<file path="config.mk">
export PLATFORM = asap7
export DESIGN_NAME = dmfb_move_arbiter
export DESIGN_NICKNAME = d
export VERILOG_FILES = /design/src/rtl/dmfb_arb_pkg.sv /design/src/rtl/dmfb_rr_picker.sv /design/src/rtl/dmfb_move_arbiter.sv
export SDC_FILE = /design/constraint.sdc
export NUM_CORES = 1
export LEC_CHECK = 0
export ABC_CLOCK_PERIOD_IN_PS = 278
export BUFFER_PORTS_ARGS = -buffer_cell BUFx2_ASAP7_75t_R
export CORE_AREA = 2.5 2.5 7.9 8.1
export CORNER = TC
export DETAILED_ROUTE_END_ITERATION = 8
export DIE_AREA = 0 0 10.4 10.6
export HOLD_SLACK_MARGIN = 5.0
export PLACE_DENSITY_LB_ADDON = 0.12
export SYNTH_ARGS = -nofsm -noshare
export SYNTH_HDL_FRONTEND = slang
export SYNTH_SLANG_ARGS = --single-unit
</file>
<file path="constraint.sdc">
# times in ps, capacitances in fF
create_clock -name clock -period 278 [get_ports clock]
set_clock_uncertainty 20 [all_clocks]
set_input_delay 13.9 -clock clock [delete_from_list [all_inputs] [get_ports clock]]
set_output_delay 13.9 -clock clock [all_outputs]
set_load 2 [all_outputs]
</file>
<file path="src/rtl/dmfb_arb_pkg.sv">
// Shared types and defaults for the DMFB move arbiter.
package dmfb_arb_pkg;

    localparam int ARB_NUM_REQ     = 2;
    localparam int ARB_CELL_W      = 4;
    localparam int ARB_TIMEOUT_CYC = 1024;

    typedef enum logic [2:0] {
        S_IDLE,
        S_LOAD,
        S_MOVE,
        S_DONE,
        S_ABORT
    } arb_state_t;

    function automatic logic [1:0] onehot2(input logic idx);
        return idx ? 2'b10 : 2'b01;
    endfunction

endpackage

</file>
<file path="src/rtl/dmfb_rr_picker.sv">
// Two-way round-robin select: on a tie the requester not served last wins.
module dmfb_rr_picker (
    input  logic [1:0] req,
    input  logic       last,
    output logic       valid,
    output logic       idx
);

    assign valid = |req;

    always_comb begin
        idx = req[1];
        if (req == 2'b11) idx = ~last;
    end

endmodule

</file>
<file path="src/rtl/dmfb_move_arbiter.sv">
// Arbitrates two droplet requesters onto a single move datapath.
// Optional watchdog abort enabled by defining DMFB_ARB_WATCHDOG_EN.
module dmfb_move_arbiter
    import dmfb_arb_pkg::*;
#(
    parameter int NUM_REQ     = ARB_NUM_REQ,
    parameter int CELL_W      = ARB_CELL_W,
    parameter int TIMEOUT_CYC = ARB_TIMEOUT_CYC
) (
    input  logic               clock,
    input  logic               reset,
    input  logic [NUM_REQ-1:0] req,
    input  logic [CELL_W-1:0]  src0,
    input  logic [CELL_W-1:0]  dest0,
    input  logic [CELL_W-1:0]  src1,
    input  logic [CELL_W-1:0]  dest1,
    input  logic               reachDest,
    output logic [NUM_REQ-1:0] grant,
    output logic [NUM_REQ-1:0] done,
    output logic [NUM_REQ-1:0] err,
    output logic [CELL_W-1:0]  gen_src,
    output logic [CELL_W-1:0]  gen_dest,
    output logic               gen_enable,
    output logic               gen_reset,
    output logic               busy
);

    if (NUM_REQ != 2 || TIMEOUT_CYC < 2) begin : g_param_chk
        $error("dmfb_move_arbiter: NUM_REQ must be 2 and TIMEOUT_CYC >= 2");
    end

    arb_state_t state, state_d;
    logic       owner, owner_d;
    logic       last_served;
    logic       pick_vld, pick_idx;
    logic       wd_expire;

    dmfb_rr_picker u_picker (
        .req   (req),
        .last  (last_served),
        .valid (pick_vld),
        .idx   (pick_idx)
    );

`ifdef DMFB_ARB_WATCHDOG_EN
    localparam int WD_W = $clog2(TIMEOUT_CYC);
    logic [WD_W-1:0] wd_cnt;

    // Saturating count; the abort compare fires before saturation matters.
    always_ff @(posedge clock) begin
        if (reset)                               wd_cnt <= '0;
        else if (state == S_LOAD)                wd_cnt <= '0;
        else if (state == S_MOVE && wd_cnt != '1) wd_cnt <= wd_cnt + 1'b1;
    end

    assign wd_expire = (wd_cnt == WD_W'(TIMEOUT_CYC - 1));

    always_ff @(posedge clock) begin
        if (reset) err <= '0;
        else       err <= (state_d == S_ABORT) ? onehot2(owner_d) : '0;
    end
`else
    assign wd_expire = 1'b0;
    assign err       = '0;
`endif

    always_comb begin
        state_d = state;
        owner_d = owner;
        case (state)
            S_IDLE: begin
                if (pick_vld) begin
                    state_d = S_LOAD;
                    owner_d = pick_idx;
                end
            end
            // Addresses were latched on entry, so compare the held copies.
            S_LOAD:  state_d = (gen_src == gen_dest) ? S_DONE : S_MOVE;
            S_MOVE: begin
                if (reachDest)      state_d = S_DONE;
                else if (wd_expire) state_d = S_ABORT;
            end
            S_DONE:  state_d = S_IDLE;
            S_ABORT: state_d = S_IDLE;
            default: state_d = S_IDLE;
        endcase
    end

    // Outputs are registered from the next state so they line up with it.
    always_ff @(posedge clock) begin
        if (reset) begin
            state       <= S_IDLE;
            owner       <= 1'b0;
            last_served <= 1'b1;
            grant       <= '0;
            done        <= '0;
            gen_enable  <= 1'b0;
            gen_reset   <= 1'b0;
            busy        <= 1'b0;
            gen_src     <= '0;
            gen_dest    <= '0;
        end else begin
            state      <= state_d;
            owner      <= owner_d;
            grant      <= (state_d == S_LOAD || state_d == S_MOVE) ? onehot2(owner_d) : '0;
            done       <= (state_d == S_DONE) ? onehot2(owner_d) : '0;
            gen_enable <= (state_d == S_MOVE);
            gen_reset  <= (state_d == S_LOAD);
            busy       <= (state_d != S_IDLE);
            if (state == S_IDLE && pick_vld) begin
                gen_src  <= pick_idx ? src1  : src0;
                gen_dest <= pick_idx ? dest1 : dest0;
            end
            if (state_d == S_DONE || state_d == S_ABORT)
                last_served <= owner_d;
        end
    end

endmodule

</file>
After elaboration in Yosys (flattened, before gate mapping). Cells that the tools add are included.

Multiplexer cells: 10. Equality and inequality tests: 8. Reduce and logical (&&, ||, !) cells: 8. Bitwise gates (word level): 3.

Operators with widths (count): $eq A3 B2 Y1 const B (3); $pmux W3 S3 (1); $mux W4 (2); $eq A3 B1 Y1 const B (2); $mux W3 (2); $reduce_or A2 Y1 (3); $eq A4 B4 Y1 (1); $mux W1 (4); $eq A3 B3 Y1 const B (1); $logic_not A3 Y1 (1); $not A1 Y1 (3); $reduce_bool A3 Y1 (1); $eq A2 B2 Y1 const B (1); $logic_or A1 B1 Y1 (2); $mux W2 (1); $logic_and A1 B1 Y1 (1).

Flip-flop bits (word level): 20. Input port bits: 21. Logic and storage cells: 39.

Longest topological paths before layout. Gate-level depths: netlist of run 1.

Depth in word-level cells: 7. Depth in mapped cells: 6.

Cells and area by module. From an unflattened synthesis of run 1, not the netlist that was laid out.

Cell total of the unflattened synthesis: 111. Area, all modules: 14.390 um2.

Modules (own cells, without submodules): dmfb_move_arbiter (cells an instance 108, area each 14.128 um2, instances 1); dmfb_rr_picker (cells an instance 3, area each 0.262 um2, instances 1).

Worst setup path after synthesis of run 1. OpenSTA, ideal clock, no wires.

Path type: register to register. From: register gen_dest[0]. To: register grant[1]. Arrival time: 193.5 ps. Cell stages (with the launch flop): 6. Setup slack: 44.2 ps. Library setup time: 20.4 ps. Period minus slack after synthesis: 233.8 ps. Data required time: 237.6 ps. Cells stage by stage: DFFHQNx1 > XNOR2x2 > OA211x2 > AO31x2 > OA22x2 > NOR2x1.

Cells in the longest elaborated chain, start to end: 7. Elaborated cells on any way between the ends: 8.

RTL lines: from (decl) (line dmfb_move_arbiter.sv:22) `output logic [CELL_W-1:0] gen_dest,`; from (signal assigned) (line dmfb_move_arbiter.sv:112) `gen_dest <= pick_idx ? dest1 : dest0;`; $eq A4 B4 Y1 (*) (line dmfb_move_arbiter.sv:78) `S_LOAD: state_d = (gen_src == gen_dest) ? S_DONE : S_MOVE;`; $mux W1 (*) (line dmfb_move_arbiter.sv:78); $pmux W3 S3 (*) (line dmfb_move_arbiter.sv:70) `case (state)`; $eq A3 B1 Y1 / $eq A3 B2 Y1 (equally long branches) (line dmfb_move_arbiter.sv:105) `grant <= (state_d == S_LOAD || state_d == S_MOVE) ? onehot2(owner_d) : '0;`; $logic_or A1 B1 Y1 (*) (line dmfb_move_arbiter.sv:105); $not A1 Y1 (no line) (*); $reduce_or A2 Y1 (no line) (*); to (signal assigned) (line dmfb_move_arbiter.sv:105); to (decl) (line dmfb_move_arbiter.sv:18) `output logic [NUM_REQ-1:0] grant,`.

Every way passes the cells marked *; elsewhere a longest branch is shown, timed or not. A chain may end at the register's enable or synchronous reset.

Final worst setup path of run 1.
From: register state[1]. To: register grant[1].

Cells in the longest elaborated chain, start to end: 6. Elaborated cells on any way between the ends: 13.

RTL lines: from (decl) (line dmfb_move_arbiter.sv:32) `arb_state_t state, state_d;`; from (signal assigned) (line dmfb_move_arbiter.sv:103) `state <= state_d;`; $eq A3 B2 Y1, or another cell as far along (line dmfb_move_arbiter.sv:70); $pmux W3 S3 (line dmfb_move_arbiter.sv:70); $eq A3 B1 Y1 / $eq A3 B2 Y1 (equally long branches) (line dmfb_move_arbiter.sv:105); $logic_or A1 B1 Y1 (line dmfb_move_arbiter.sv:105); $not A1 Y1 (no line); $reduce_or A2 Y1 (no line).

Parallel ways exist; a longest one is shown, timed or not.

==> impl_metrics.tcl, run 1 <==
set metrics [dict create \
    outcome "completed" \
    wl_um 315 \
    synth_async_sr_flop_share 0 \
    worstPathRequired_ps 292 \
    synth-simple-area-share 0.169 \
    cts_sinks 19 \
    worstSkewPairLatency_ps 45 \
    post-route-period-util 0.929 \
    die_h_um 10.6 \
    antenna_left 0 \
    synth-xor-area-share 0.0358 \
    drc_errors 0 \
    cp_max_fo 6 \
    synth_compound_area_frac 0.275 \
    synth_area_um2 13.9 \
    tightest_slew_ps 72.7 \
    grt_max_degree 13 \
    first_pass_iters 2 \
    ys_ff_latch 19 \
    layout_common_cells "BUFx2, DFFHQNx1, INVx1, AO21x1" \
    synth_cell_types 26 \
    end_kind "flip-flop" \
    irDropWorstVdd_uv 7220 \
    yosys.area.top_type "DFFHQNx1" \
    num_vias 1029 \
    yosysTopAreaCellShare 0.400 \
    synth_ff_type "DFFHQNx1" \
    p_leak_nw 15.0 \
    die_area_um2 110 \
    coreArea_um2 28.9 \
    num_rows 20 \
    synthAdderAreaFrac 0 \
    synth_cells 110 \
    layout_commonest_cell "BUFx2" \
    clk_path_buf_depth 2 \
    fmaxAchievable_mhz 3870 \
    htree_levels 1 \
    setup_tns_ps 0 \
    cellPowerDensity_mw_per_mm2 15400 \
    arrival_ps 272 \
    dpl.cell_count 180 \
    cts_made_buffers 3 \
    wl_per_cell_um 1.61 \
    fin_nets 178 \
    via_per_inst 5.25 \
    slowest_stage "DFFHQNx1" \
    yosys_warnings 1 \
    ioPinCount 38 \
    grt_pass1_vias 1051 \
    drtIter0Drc 15 \
    clockRootBuffer "BUFx2" \
    rsz0062_at_grt "false" \
    port_buffers 35 \
    path_cells "OR2x2, OA211x2, AO31x2, OA22x2, BUFx2, NOR2x1" \
    slew-limit-headroom 0.773 \
    fin_crit_ps 258 \
    cts_resized 0 \
    area_growth_pct 31.4 \
    hold_path.class "primary input to flip-flop" \
    drive_gt1_frac 0.583 \
    synth.avg_cell_area_um2 0.126 \
    grt_first_pass_wirelength_um 490 \
    hold_viol 0 \
    drv_slew 0 \
    r2r_slack_ps 20 \
    post-dp-hpwl_um 264 \
    start_util 0.480 \
    postCtsSetupRepairBufs 0 \
    die_w_um 10.4 \
    max_stage_delay_ps 71 \
    crit_type "flip-flop to flip-flop" \
    yosysSeqAreaShare 0.400 \
    cp_top_family "compound AO/OA/AOI/OAI gates" \
    overflow 0 \
    synthTopCellsByArea "DFFHQNx1, AO21x1, OA211x2" \
    cts_tree "done" \
    maxCapViolCount 0 \
    synth_comb_area_leader "compound AO/OA/AOI/OAI gates" \
    routabilityCongestion 0.455 \
    clk_pin_slew_ps 32 \
    stdcell_count 196 \
    setup_viol 0 \
    diodes 0 \
    path_buf_inv 1 \
    cp-start-kind "flip-flop" \
    track_usage 0.0353 \
]
-- worst register-to-register path, stage delays in order (launching register included) --
cell and delay (ps):
DFFHQNx1 71, OR2x2 30, OA211x2 35, AO31x2 30, OA22x2 29, BUFx2 21
NOR2x1 10
-- flip-flops by register name, summed over array words and instances, names as in the netlist --
name and flops:
gen_dest 4, busy 1, done 2, grant 2, state 2, gen_enable 1
gen_reset 1, gen_src 4, owner 1, last_served 1
-- layer usage --
metal	track usage	wire length [um]	vias to the layer above
M1	-	-	443
M2	0.0613	108	505
M3	0.0668	141	52
M4	0.0187	24	29
M5	0.0277	39	0
M6	0	0	0
M7	0	0	-
-- power breakdown --
part,switching (W),internal [W]
sequential,0.0000113,0.000109
combinational,0.0000572,0.0000643
clock,0.0000239,0.0000147
-- synthesized netlist by cell type, drive strengths merged, types with 2 or more instances --
library cell,number
AND2,11
AND3,3
AO21,16
AOI22,2
BUF,7
DFFHQN,19
INV,21
NAND2,2
NOR2,4
OA211,11
OR2,4
XNOR2,3
-- final cells by class --
cell class | instances | area [um^2]
multi-input cells | 62 | 6.66
clock buffers | 4 | 0.292
inverters | 21 | 0.962
repair buffers | 48 | 3.51
flip-flops and latches | 19 | 5.54
fillers | 160 | 10.6
tie cells | 2 | 0.0875
well taps | 40 | 1.17
-- path summary, 6_finish.rpt --
kind / start / end / cells past startpoint
min reg2reg: owner / grant[1] / 3
max: state[1] / grant[1] / 6
max reg2reg: state[1] / grant[1] / 6
min: req[0] / gen_reset / 3
-- stage by stage --
step	cell area, um^2	utilization	setup WS (ps)	hold slack, ps	total power (W)
after CTS	18.2	0.631	20.3	7.55	0.000283
after detailed placement	17.1	0.591	36.5	28.1	0.000244
after global routing	18.2	0.631	13.9	7.99	0.000291
after floorplan	13.9	-	44.2	6.91	0.000219
after global placement	17.1	0.591	40.0	27.5	0.000242
final	18.2	0.631	19.9	7.61	0.000280
-- logic make-up after synthesis --
family / Yosys count
XOR/XNOR: 3
AND/OR/NAND/NOR: 24
other: 1
AO/OA/AOI/OAI: 35
flip-flops: 19
buffers and inverters: 28
-- repair_timing --
action,in CTS,in global routing
hold endpoints to repair,18,0
endpoints found under the setup margin,0,0
hold buffers,12,0
No activity file was read; power rests on OpenSTA's default activity.
==> run 2, diff against run 1 <==
Settings changed: REMOVE_ABC_BUFFERS set to 1.
==> impl_metrics.tcl, run 2 (synthesis results as in run 1) <==
set metrics [dict create \
    outcome "completed" \
    die_h_um 10.6 \
    post-route-period-util 0.923 \
    layout_commonest_cell "BUFx2" \
    arrival_ps 275 \
    cp-start-kind "flip-flop" \
    path_buf_inv 1 \
    slew-limit-headroom 0.773 \
    seq_power_share 0.408 \
    track_usage 0.0353 \
    min-delay-start "reset" \
    grt_pass1_vias 1023 \
    drc_errors 0 \
    switchingPower_w 0.0000940 \
    fin_crit_ps 257 \
    reg_top3 "gen_dest: 4 flops, gen_src: 4 flops" \
    clk_path_buf_depth 2 \
    p_leak_nw 15.3 \
    cts_tree "done" \
    drv_slew 0 \
    worstPathRequired_ps 296 \
    htree_levels 1 \
    rsz0062_at_grt "false" \
    diodes 0 \
    via_per_inst 5.27 \
    r2r-start "state[1]" \
    port_buffers 35 \
    p_sw_frac 0.320 \
    wl_m2_um 109 \
    cts_made_buffers 3 \
    drive_gt1_frac 0.586 \
    share_comb_of_total_power 0.417 \
    maxCapViolCount 0 \
    die_area_um2 110 \
    drtIter0Drc 1 \
    setup_tns_ps 0 \
    antenna_left 0 \
    routed.top_layer "M5" \
    placed_area_um2 17.1 \
    ioPinCount 38 \
    setup_viol 0 \
    wl_um 322 \
    area_growth_pct 32.9 \
    path_cells "OR2x2, OA211x2, AO31x2, OA22x2, BUFx2, NOR2x1" \
    fmaxAchievable_mhz 3900 \
    wl_per_cell_um 1.63 \
    first_pass_iters 2 \
    crit_start "state[1]" \
    num_vias 1039 \
    hold_viol 0 \
    layout_common_cells "BUFx2, DFFHQNx1, INVx1, AO21x1" \
    wl_m4_um 42 \
    finish.instance_area_um2 18.4 \
    power_frac_clock 0.175 \
    clockRootBuffer "BUFx2" \
    cp_max_fo 6 \
    num_rows 20 \
    grt_max_degree 13 \
    slowest_stage "DFFHQNx1" \
    total_power_w 0.000293 \
    post-dp-hpwl_um 260 \
    p_int_w 0.000199 \
    end_kind "flip-flop" \
    coreArea_um2 28.9 \
    die_w_um 10.4 \
    r2r_slack_ps 21 \
    hold_path.class "primary input to flip-flop" \
    routabilityCongestion 0.444 \
    wl_m3_um 144 \
    grt_first_pass_wirelength_um 497 \
    fin_nets 179 \
    start_util 0.480 \
    cp_top_family "compound AO/OA/AOI/OAI gates" \
    crit_type "flip-flop to flip-flop" \
    tightest_slew_ps 72.8 \
    clk_pin_slew_ps 34 \
    max_stage_delay_ps 72 \
    irDropWorstVdd_uv 7610 \
    overflow 0 \
    cellPowerDensity_mw_per_mm2 15900 \
    worstSkewPairLatency_ps 46 \
    cts_sinks 19 \
]
==> run 2: power groups by stage <==
stage                     Sequential (W)  Clock (W)  Combinational, W
after global placement          0.000123          0          0.000119
after CTS                       0.000120  0.0000523          0.000124
after detailed placement        0.000124          0          0.000120
after floorplan                 0.000123          0         0.0000897
final                           0.000120  0.0000514          0.000122
after global routing            0.000121  0.0000538          0.000129
==> run 2: repair_timing <==
item                      in CTS  in global routing
setup buffers                  0                  0
hold endpoints to repair      19                  0
gates resized for setup        0                  0
hold buffers                  13                  0
==> run 2: layer usage <==
layer  global-route usage  up-vias
M4                 0.0255       24
M6                      0        0
M2                 0.0635      508
M3                 0.0668       61
M5                 0.0181        0
M7                      0        -
M1                      -      446
==> run 2: worst reg2reg max path, stage delays in order (launching register included) <==
cell      delay (ps)
DFFHQNx1          72
OR2x2             30
OA211x2           35
AO31x2            30
OA22x2            30
BUFx2             22
NOR2x1            10
==> run 2: path summary, 6_finish.rpt <==
check / endpoint / cells after the start
max: grant[1] / 6
min reg2reg: grant[1] / 3
min: gen_reset / 4
max reg2reg: grant[1] / 6
==> run 2: cell type report <==
class / count / area, um^2
clock buffers: 4 / 0.423
fillers: 165 / 10.4
inverters: 21 / 0.962
multi-input cells: 62 / 6.66
flip-flops and latches: 19 / 5.54
well taps: 40 / 1.17
tie cells: 2 / 0.0875
repair buffers: 49 / 3.59
==> run 2: per-stage QoR <==
stage	setup slack (ps)	instances	utilization	hold slack [ps]
floorplan	39.7	104	-	8.17
global placement	40.1	180	0.591	27.5
detailed placement	37.0	180	0.591	28.4
CTS	20.9	197	0.638	8.44
global route	15.8	197	0.638	9.02
finish	21.3	197	0.638	9.46
==> run 3, diff against run 2 <==
Settings changed: CORE_AREA 2.5 2.5 7.9 8.1 to 2.5 2.5 8.9 9.1, DIE_AREA 0 0 10.4 10.6 to 0 0 11.4 11.6.
==> impl_metrics.tcl, run 3 (synthesis results as in run 1) <==
set metrics [dict create \
    power_frac_clock 0.177 \
    share_comb_of_total_power 0.413 \
    diodes 0 \
    drv_slew 0 \
    wl_m3_um 139 \
    post-route-period-util 0.930 \
    p_sw_frac 0.320 \
    stdcell_count 203 \
    ioPinCount 38 \
    placed_area_um2 17.2 \
    die_area_um2 132 \
    cp_max_fo 6 \
    die_h_um 11.6 \
    die_w_um 11.4 \
    irDropWorstVdd_uv 3930 \
    grt_max_degree 13 \
    hold_path.class "primary input to flip-flop" \
    grt_pass1_vias 1048 \
    clk_path_buf_depth 2 \
    finish.instance_area_um2 18.6 \
    num_rows 23 \
    cts_sinks 19 \
    overflow 0 \
    drc_errors 0 \
    wl_m2_um 122 \
    dpl.cell_count 186 \
    setup_viol 0 \
    arrival_ps 273 \
    end_kind "flip-flop" \
    cts_resized 0 \
    fin_nets 179 \
    layout_commonest_cell "BUFx2" \
    antenna_left 0 \
    wl_per_cell_um 1.60 \
    fmaxAchievable_mhz 3870 \
    n_fill_cell 202 \
    p_int_w 0.000199 \
    coreArea_um2 39.2 \
    layout_common_cells "BUFx2, DFFHQNx1, INVx1, AO21x1" \
    drtIter0Drc 28 \
    fin_crit_ps 258 \
    rsz0062_at_grt "false" \
    crit_type "flip-flop to flip-flop" \
    port_buffers 35 \
    cts_tree "done" \
    cts_made_buffers 3 \
    via_per_inst 5.09 \
    reg_top3 "gen_dest: 4 flops, gen_src: 4 flops" \
    clockRootBuffer "BUFx2" \
    hold_viol 0 \
    cellPowerDensity_mw_per_mm2 15700 \
    routabilityCongestion 0.466 \
    worstSkewPairLatency_ps 46 \
    first_pass_iters 2 \
    maxCapViolCount 0 \
    worstPathRequired_ps 293 \
    outcome "completed" \
    setup_tns_ps 0 \
    p_leak_nw 15.3 \
    tightest_slew_ps 74.9 \
    clk_pin_slew_ps 33 \
    area_growth_pct 34.2 \
    switchingPower_w 0.0000938 \
    num_vias 1033 \
    track_usage 0.0306 \
    start_util 0.353 \
    htree_levels 1 \
    wl_m4_um 33 \
    seq_power_share 0.410 \
    cp-start-kind "flip-flop" \
    grt_first_pass_wirelength_um 509 \
    post-dp-hpwl_um 265 \
    wl_um 324 \
    slew-limit-headroom 0.766 \
    drive_gt1_frac 0.586 \
]
run 3: timing repair:
action                    in CTS  in global routing
setup buffers                  0                  0
hold endpoints to repair      19                  0
hold buffers                  13                  0
run 3: cell type report:
| type | instances | area (um^2) | share of cell area |
|---|---|---|---|
| clock buffer | 4 | 0.423 | 0.0227 |
| inverter | 21 | 0.962 | 0.0517 |
| multi-input combinational | 62 | 6.66 | 0.358 |
| sequential | 19 | 5.54 | 0.298 |
| tap | 46 | 1.34 | 0.0721 |
| tie | 2 | 0.0875 | 0.00470 |
| timing repair buffer | 49 | 3.59 | 0.193 |
run 3: routing by layer:
layer	track usage	share of wire
M6	0	0
M5	0.0183	0.083
M4	0.0203	0.10
M2	0.0587	0.38
M7	0	0
M3	0.0541	0.43
run 3: through the flow:
stage | power [W] | worst slack [ps] | hold WS [ps] | util
global placement | 0.000242 | 38.2 | 28.2 | 0.439
CTS | 0.000296 | 19.1 | 8.12 | 0.474
floorplan | 0.000212 | 39.7 | 8.17 | -
global route | 0.000305 | 13.7 | 8.08 | 0.474
finish | 0.000293 | 19.5 | 8.66 | 0.474
detailed placement | 0.000243 | 36.1 | 29.1 | 0.439
run 3: final timing paths:
check / startpoint / end / slack (ps) / cells past startpoint
worst max-delay path: gen_src[0] / grant[1] / 20 / 6
worst min-delay path: src1[0] / gen_src[0] / 9 / 4
worst max register to register: gen_src[0] / grant[1] / 20 / 6
worst min register to register: owner / grant[1] / 52 / 3
run 3: worst max-delay path: stages (launching register included):
cell      delay (ps)
DFFHQNx1          63
XNOR2x2           38
OA211x2           36
AO31x2            30
OA22x2            29
BUFx2             21
NOR2x1            10
run 3: power groups by stage:
stage | sequential, W | clock [W] | combinational, W
3_3_place_gp | 0.000124 | 0 | 0.000119
2_1_floorplan | 0.000123 | 0 | 0.0000897
5_1_grt | 0.000121 | 0.0000548 | 0.000129
3_5_place_dp | 0.000124 | 0 | 0.000119
4_1_cts | 0.000120 | 0.0000529 | 0.000123
6_report | 0.000120 | 0.0000519 | 0.000121
